==> src/rtl/ps2_kb_matrix.sv <==
// PS/2 keyboard receiver and scancode decoder that maintains a 40-key matrix state
// (8 half-rows x 5 keys, bit index = row*5 + col).
module ps2_kb_matrix #(
    parameter int unsigned TIMEOUT_CYC = 20000
) (
    input  logic        clk,
    input  logic        reset_n,
    input  logic        ps2_clk,
    input  logic        ps2_data,
    output logic [39:0] kb_state,
    output logic [7:0]  scan_code,
    output logic        scan_valid,
    output logic        frame_err
);

    localparam int unsigned TW      = $clog2(TIMEOUT_CYC + 1);
    localparam int unsigned KEYS    = 40;
    localparam int unsigned BITS_W  = 4;
    localparam int unsigned FRAME_W = 11;

    typedef enum logic [1:0] {
        IDLE    = 2'd0,
        BRK     = 2'd1,
        EXT     = 2'd2,
        EXT_BRK = 2'd3
    } dec_state_t;

    logic [2:0]          clk_sync;   // [0],[1] synchronizer, [2] history
    logic [1:0]          data_sync;
    logic [FRAME_W-1:0]  frame_sr;
    logic [BITS_W-1:0]   bit_cnt;
    logic [TW-1:0]       tmo_cnt;
    dec_state_t          state;
    dec_state_t          state_next;
    logic [KEYS-1:0]     kb_next;

    logic                fall_c;
    logic                last_bit_c;
    logic [FRAME_W-1:0]  frame_full_c;
    logic [7:0]          byte_c;
    logic                frame_pass_c;
    logic                byte_ok_c;
    logic                frame_bad_c;
    logic [6:0]          key_hit_idx_c;
    logic [KEYS-1:0]     key_mask_c;

    // Scancode -> {hit, matrix index}
    function automatic logic [6:0] key_index(input logic [7:0] code);
        case (code)
            8'h12: key_index = {1'b1, 6'd0};
            8'h1A: key_index = {1'b1, 6'd1};
            8'h22: key_index = {1'b1, 6'd2};
            8'h21: key_index = {1'b1, 6'd3};
            8'h2A: key_index = {1'b1, 6'd4};
            8'h1C: key_index = {1'b1, 6'd5};
            8'h1B: key_index = {1'b1, 6'd6};
            8'h23: key_index = {1'b1, 6'd7};
            8'h2B: key_index = {1'b1, 6'd8};
            8'h34: key_index = {1'b1, 6'd9};
            8'h15: key_index = {1'b1, 6'd10};
            8'h1D: key_index = {1'b1, 6'd11};
            8'h24: key_index = {1'b1, 6'd12};
            8'h2D: key_index = {1'b1, 6'd13};
            8'h2C: key_index = {1'b1, 6'd14};
            8'h16: key_index = {1'b1, 6'd15};
            8'h1E: key_index = {1'b1, 6'd16};
            8'h26: key_index = {1'b1, 6'd17};
            8'h25: key_index = {1'b1, 6'd18};
            8'h2E: key_index = {1'b1, 6'd19};
            8'h45: key_index = {1'b1, 6'd20};
            8'h46: key_index = {1'b1, 6'd21};
            8'h3E: key_index = {1'b1, 6'd22};
            8'h3D: key_index = {1'b1, 6'd23};
            8'h36: key_index = {1'b1, 6'd24};
            8'h4D: key_index = {1'b1, 6'd25};
            8'h44: key_index = {1'b1, 6'd26};
            8'h43: key_index = {1'b1, 6'd27};
            8'h3C: key_index = {1'b1, 6'd28};
            8'h35: key_index = {1'b1, 6'd29};
            8'h5A: key_index = {1'b1, 6'd30};
            8'h4B: key_index = {1'b1, 6'd31};
            8'h42: key_index = {1'b1, 6'd32};
            8'h3B: key_index = {1'b1, 6'd33};
            8'h33: key_index = {1'b1, 6'd34};
            8'h29: key_index = {1'b1, 6'd35};
            8'h59: key_index = {1'b1, 6'd36};
            8'h3A: key_index = {1'b1, 6'd37};
            8'h31: key_index = {1'b1, 6'd38};
            8'h32: key_index = {1'b1, 6'd39};
            default: key_index = 7'd0;
        endcase
    endfunction

    assign fall_c       = clk_sync[2] & ~clk_sync[1];
    assign last_bit_c   = (bit_cnt == BITS_W'(10));
    assign frame_full_c = {data_sync[1], frame_sr[FRAME_W-1:1]};
    assign byte_c       = frame_full_c[8:1];
    assign frame_pass_c = ~frame_full_c[0] & (^frame_full_c[9:1]) & frame_full_c[10];
    assign byte_ok_c    = fall_c & last_bit_c & frame_pass_c;
    assign frame_bad_c  = fall_c & last_bit_c & ~frame_pass_c;
    assign key_hit_idx_c = key_index(byte_c);
    assign key_mask_c   = key_hit_idx_c[6] ? (KEYS'(1) << key_hit_idx_c[5:0]) : '0;

    // Line synchronizers, frame shifter, bit counter and mid-frame timeout
    always_ff @(posedge clk) begin
        if (!reset_n) begin
            clk_sync   <= 3'b111;
            data_sync  <= 2'b11;
            frame_sr   <= '0;
            bit_cnt    <= '0;
            tmo_cnt    <= '0;
            scan_code  <= '0;
            scan_valid <= 1'b0;
            frame_err  <= 1'b0;
        end else begin
            clk_sync   <= {clk_sync[1:0], ps2_clk};
            data_sync  <= {data_sync[0], ps2_data};
            scan_valid <= 1'b0;
            frame_err  <= 1'b0;
            if (fall_c) begin
                tmo_cnt  <= '0;
                frame_sr <= frame_full_c;
                if (last_bit_c) begin
                    bit_cnt <= '0;
                    if (frame_pass_c) begin
                        scan_code  <= byte_c;
                        scan_valid <= 1'b1;
                    end else begin
                        frame_err <= 1'b1;
                    end
                end else begin
                    bit_cnt <= bit_cnt + BITS_W'(1);
                end
            end else if (bit_cnt == '0) begin
                tmo_cnt <= '0;
            end else if (tmo_cnt == TW'(TIMEOUT_CYC - 1)) begin
                tmo_cnt   <= '0;
                bit_cnt   <= '0;
                frame_err <= 1'b1;
            end else begin
                tmo_cnt <= tmo_cnt + TW'(1);
            end
        end
    end

    // Decoder state and key matrix registers
    always_ff @(posedge clk) begin
        if (!reset_n) begin
            state    <= IDLE;
            kb_state <= '0;
        end else begin
            state    <= state_next;
            kb_state <= kb_next;
        end
    end

    // Make/break/extended decoder; only valid bytes advance it
    always_comb begin
        state_next = state;
        kb_next    = kb_state;
        if (frame_bad_c) begin
            state_next = IDLE;
        end else if (byte_ok_c) begin
            case (state)
                IDLE: begin
                    if (byte_c == 8'hE0) begin
                        state_next = EXT;
                    end else if (byte_c == 8'hF0) begin
                        state_next = BRK;
                    end else if (byte_c == 8'h00 || byte_c == 8'hFF) begin
                        kb_next = '0;
                    end else begin
                        kb_next = kb_state | key_mask_c;
                    end
                end
                BRK: begin
                    kb_next    = kb_state & ~key_mask_c;
                    state_next = IDLE;
                end
                EXT:     state_next = (byte_c == 8'hF0) ? EXT_BRK : IDLE;
                EXT_BRK: state_next = IDLE;
                default: state_next = IDLE;
            endcase
        end
    end

endmodule

==> config.mk <==
export PLATFORM = asap7
export DESIGN_NAME = ps2_kb_matrix
export DESIGN_NICKNAME = d
export VERILOG_FILES = /design/src/rtl/ps2_kb_matrix.sv
export SDC_FILE = /design/constraint.sdc
export NUM_CORES = 1
export LEC_CHECK = 0
export BUFFER_PORTS_ARGS = -buffer_cell BUFx4_ASAP7_75t_R
export CORE_MARGIN = 1
export CORE_UTILIZATION = 25
export CORNER = TC
export CTS_CLUSTER_SIZE = 20
export DETAILED_ROUTE_END_ITERATION = 10
export PLACE_DENSITY_LB_ADDON = 0.08
export SKIP_LAST_GASP = 1
export SYNTH_ARGS = -nofsm -noshare
export SYNTH_HDL_FRONTEND = slang
export SYNTH_SLANG_ARGS = --single-unit
==> constraint.sdc <==
# times in ps, capacitances in fF
create_clock -name clk -period 421 [get_ports clk]
set_clock_uncertainty 5 [all_clocks]
set_input_delay 84.2 -clock clk [delete_from_list [all_inputs] [get_ports clk]]
set_output_delay 84.2 -clock clk [all_outputs]
set_load 0.5 [all_outputs]
---- Word level (Yosys, flattened, before mapping) ----
Memories as Yosys holds them, arrays and structs flattened. A register that Yosys moved wholly into a read port is not among the register bits.
Cells that the tools add are included.
Widths: inputs -> output; s select.
storage, ports and cells
  register bits after elaboration ......... 87
  memory bits (read-only) ................. 896
  input bits .............................. 4
  output and inout port bits .............. 50
  word-level logic and storage cells ...... 77
  memories kept ........................... 1
cells by class
  $add $sub $neg .......................... 2
  equal/unequal tests ..................... 12
  shift operators ......................... 1
  mux-type cells .......................... 22
  bitwise logic cells ..................... 14
  reductions and logical operators ........ 15
memories
  name              words  width  read ports  clocked after memory_dff  wr ports  RTL line  source
  (name not given)  128    7      1           1                         0         49        case (code)
operators by type and width
  cell                   count
  $mux 40                4
  $pmux 40 s2            1
  $and 40x40->40         1
  $not 40->40            1
  $or 40x40->40          1
  $shl 1x6->40 const A   1
  $eq 8x8->1 const B     3
  $mux 7                 3
  $mux 4                 4
  $add 15x1->15 const B  1
  $eq 15x15->1 const B   1
  $reduce_xor 9->1       1
  $logic_not 8->1        1
  $and 1x1->1            6
  $mux 1                 6
  $mux 2                 3
  $ne 2x2->1 const B     3
  $pmux 2 s3             1
  $reduce_and 3->1       2
  $not 1->1              5
  $reduce_and 5->1       1
  $add 4x1->4 const B    1
  $eq 2x2->1 const B     2
  $eq 4x4->1 const B     1
  other kinds (9)        12

---- Depth between registers and ports, before layout ----
  depth in word-level cells ............... 8
  gate-level depth with buffers ........... 10
  mapped depth without buffers ............ 8

---- Least setup slack after synthesis ----
Ideal clock, no wire load.
  path type ............................... input to register
  start ................................... input reset_n
  end ..................................... register (tool-made name)
  library setup time ...................... 20.4 ps
  arrival ................................. 328.3 ps
  data required time ...................... 395.6 ps
  slack ................................... 67.3 ps
  stages .................................. 10
  buffers on the path ..................... 3
  path through ............................ BUFx3 INVx1 BUFx2 AO21x1 INVx1 BUFx2 AND2x2 MAJx2 AO32x1 AO221x1
RTL lines
  item             RTL line  source
  start, declared  7         input logic reset_n,

---- Worst setup path in the final report ----
  start ................................... register tmo_cnt[0]
  end ..................................... register tmo_cnt[14]
on the way
  word-level cells in the longest chain between the ends .. 2
  elaborated cells between the ends (all ways) .. 3
  those cells by class .................... 1 x add/sub; 1 x eq/ne; 1 x reduce/logical
RTL lines
  item                                                                   RTL line  source
  start, declared                                                        32        logic [TW-1:0] tmo_cnt;
  start signal, assigned                                                 141       tmo_cnt <= tmo_cnt + TW'(1);
  parallel branches: the longest is 2 deep, another holds $add 15x1->15  --
Parallel ways; which one is timed is not known.
A chain may end at the register's enable or synchronous reset.

==> summary by stage <==
Final layout
After filler insertion, the fill cell instance count of the layout stands at 1366. The synthesis-to-finish area growth is 14.27%. Of the cells placed in the final design, the portion with a size suffix greater than 1 is 28.87%. The combined area of the multi-input logic cells is 40.26 um2. The sequential cells in the finished layout cover a total of 27.12 um2.

The repair_antennas step left the layout with diodes totalling 0. The final layout contains 664 nets.

Timing
The final critical path takes up 88.38% of the cycle. The number of max-slew violations in the final report was 0. The number of setup violations in the final report is 0. The final hold violation count came to 0. For the pin with the worst max-slew slack, the measured transition is 104.4 ps.

Setup repair after global routing left no endpoint under its margin. The highest attainable clock frequency is 2.688 GHz. In the post-route analysis, the smallest setup slack over all paths is 48.91 ps.

The final critical delay including setup and external delays is 372.1 ps. The worst slew margin relative to its limit is 67.37%. In the final timing run, aggregate negative setup slack is 0 ps.

Power
The switching power as a share of total power is 27.21%. The analysis attributes to net switching a power of 0.1237 mW. The combinational share of power is 5.6%. The power per standard cell area is 5393 nW/um2. The peak supply drop is 0.001528 V. Cell internal power was estimated by the tool at 0.3308 mW.

The static leakage power is 87.79 nW. The relative contribution of sequential cells to total power is 57.7%. The clock network burns 36.7% of the power.

Placed design
The wire-length estimate of the detail-placed layout is 1235 um. The weighted congestion reported at the end of routability-driven placement is 0.5605. During placement, the flow inserted port buffers numbering 53.

OpenSTA, run right after detailed placement, puts the worst setup slack at 49.88 ps.

Yosys
For this run, the number of Yosys warnings is 1. The post-synthesis net count is 612. The average size of a mapped cell is 0.1213 um2. By area, the combinational part of the netlist is dominated by simple AND/OR/NAND/NOR gates. The area share of fa/ha/maj cells after synthesis is 0.3558%.

Of all cell types, the one taking the most synthesized area is DFFHQNx1_ASAP7_75t_R. The synthesized netlist cell count is 608. After synthesis, the most frequently instantiated cells are DFFHQNx1_ASAP7_75t_R, INVx1_ASAP7_75t_R, AND3x1_ASAP7_75t_R, OR3x1_ASAP7_75t_R, OAI21x1_ASAP7_75t_R. The most common cell in the synthesized netlist is DFFHQNx1_ASAP7_75t_R. The synthesized netlist devotes 3.103% of its cell area to XOR and XNOR gates. Of the post-synthesis cell area, the dominant cell type holds 36.77%.

The post-synthesis sequential area ratio is 36.77%. The complex-gate fraction of the synthesized area is 21.78%. The simple-gate share of the synthesized area is 29.33%. In this run the cell area of the synthesized design comes to 73.76 um2. Of all flip-flops after synthesis, the portion carrying an async set or reset was 0%. The register bit count reported by yosys is 93. Yosys attributes the largest share of cell area to DFFHQNx1_ASAP7_75t_R, AND3x1_ASAP7_75t_R, OR3x1_ASAP7_75t_R.

Among all flip-flop cells after synthesis, the most frequent one is DFFHQNx1_ASAP7_75t_R. Synthesis instantiated 35 different standard cells from the library.

Hold path
The type of the most critical hold path is in2reg. The worst min-delay path startpoint is reset_n. The worst hold path terminates at clk_sync[1]. The worst hold path was traced through 2 stages.

Setup path
In this run the critical register-to-register path is launched from tmo_cnt[0]. Setup slack on the worst reg-to-reg path comes out at 49 ps. The worst register-to-register path has a depth of 7.

STA puts the critical path data arrival time at 427 ps. Along the worst path, the maximum fanout reaches 5. Traced cell by cell, the critical path runs through OR5x1 > OR3x1 > OR3x1 > OR4x1 > OR3x1 > XNOR2x1 > AND2x4. By instance count, the cell type seen most on the critical path is OR3x1_ASAP7_75t_R. The endpoint of the worst-slack reg-to-reg timing path is tmo_cnt[14]. Data on the critical path is required at its endpoint by 476 ps. The startpoint class of the critical path is a register. The critical path start-end classification is reg2reg.

For this run, the slowest stage of the critical path takes 72 ps. The library cell contributing the largest single delay on the critical path is DFFHQNx1_ASAP7_75t_R. STA classifies the critical path endpoint as a register.

Clock tree
The CTS sink count is 93. The clock transition at the registers of the reported paths is 33 ps. TritonCTS built the clock tree. The number of hold buffers added after CTS is 0. The latest clock arrival within the worst-skew pair is 70 ps. The H-tree generated during clock tree synthesis spans 3 levels. Clock tree synthesis selected as its root buffer the cell BUFx4_ASAP7_75t_R.

The number of gates resized after CTS was 0. The number of setup buffers added after CTS is 0. Counting the buffers created by CTS gives 9.

The clock passes through at most 2 buffers.

Run status
The flow ran to the end, and the final reports show no timing, DRC or antenna violations.

Floorplan
Measured along the x axis, the die boundary spans 19.18 um. The die covers 367.7 um2. The count of standard-cell rows is 63. From bottom edge to top edge, the die measures 19.18 um.

The region available for standard cell placement spans 291.2 um2. The initial utilization of the core area, before any placement, comes to 25.33%. For this design the top-level I/O count stands at 54.

Detailed routing
The initial detailed-routing violation count is 159. The final route contains 5429 vias. The final antenna-violating net count is 0. In the routed design, unresolved DRC markers number 0.

Summed over all layers, the routed wires come to 1644 um. The via-per-instance ratio is 6.863. The first detailed-routing pass took 4 iterations. The average wire per standard cell is 2.078 um.

Global route
The number of global-route vias before repair is 4992. Across every metal layer, demand over resource in global routing totals 5.498%. Summed over all layers, the global routing overflow is 0. The first global-routing pass estimated 2603 um of wire. Entering global routing, the biggest net connects 35 pins.

Job
The number of maximum-capacitance violations is 0.
[routing by layer]
metal  track usage [%]  wire, um
M2               13.42       726
M3               10.63       781
M4               1.463       107
M5               1.284        29
M6                   0         0
M7                   0         0
[cell families (layout without fill, tap and decap cells)]
family / count (synthesis) / after routing
compound gates: 146 / 146
xor+xnor: 14 / 14
fa+ha+maj: 2 / 2
buf+inv: 117 / 174
flops: 93 / 93
simple gates: 236 / 236
[layout make-up]
cell class                      instances  area share, %
Clock buffer                           10          1.332
Multi-Input combinational cell        398          47.76
Tap cell                              126          4.359
Sequential cell                        93          32.17
Clock inverter                          6          1.124
Inverter                               80          4.169
Timing Repair Buffer                   78          9.081
[state kept, by name (all words and copies together) (netlist names), named ones only]
name	cells
bit_cnt	4
kb_state	40
scan_code	8
scan_valid	1
clk_sync	3
frame_err	1
tmo_cnt	15
data_sync	2
frame_sr	10
state	2
[worst max path at each step]
stage,start,to,slack (ps)
global placement,tmo_cnt[0],tmo_cnt[14],50
CTS,tmo_cnt[0],tmo_cnt[14],48
global route,tmo_cnt[0],tmo_cnt[14],37
finish,tmo_cnt[0],tmo_cnt[14],49
detailed placement,tmo_cnt[0],tmo_cnt[14],50
floorplan,reset_n,register,67
[critical path, delay by kind of cell, from the launching register on]
| kind | cells | cell delay, ps |
|---|---|---|
| xor gates and xnor gates | 1 | 16 |
| and+or+nand+nor | 6 | 268 |
| DFF | 1 | 72 |
[power groups by stage]
stage          clock [mW]  combinational, mW  sequential [mW]
3_3_place_gp            0             0.0258            0.274
6_report            0.167             0.0255            0.262
3_5_place_dp            0             0.0258            0.274
2_1_floorplan           0             0.0219            0.274
5_1_grt             0.179             0.0270            0.262
4_1_cts             0.171             0.0258            0.262
[cell usage in the layout (no fill, tap or decap), types with 24 or more instances in the layout]
cell | Yosys | layout
DFFHQNx1_ASAP7_75t_R | 93 | 93
INVx1_ASAP7_75t_R | 79 | 79
AND3x1_ASAP7_75t_R | 66 | 66
BUFx4_ASAP7_75t_R | 0 | 62
OR3x1_ASAP7_75t_R | 57 | 57
OAI21x1_ASAP7_75t_R | 42 | 42
AO21x1_ASAP7_75t_R | 36 | 36
NAND2x1_ASAP7_75t_R | 36 | 36
AND2x2_ASAP7_75t_R | 27 | 27
BUFx3_ASAP7_75t_R | 12 | 24
[per-stage QoR]
stage / hold WS [ps] / cell area [um2] / total power [mW] / util (%) / std cells
final: 31.28 / 84.29 / 0.4546 / 28.95 / 791
after global routing: 29.75 / 84.29 / 0.4686 / 28.95 / 791
after CTS: 29.34 / 84.29 / 0.4594 / 28.95 / 791
after detailed placement: 41.40 / 82.22 / 0.2998 / 28.24 / 775
after global placement: 41.44 / 82.22 / 0.2999 / 28.24 / 775
after floorplan: 40.68 / 73.76 / 0.2957 / - / 608
(Power assumes the default switching activity.)
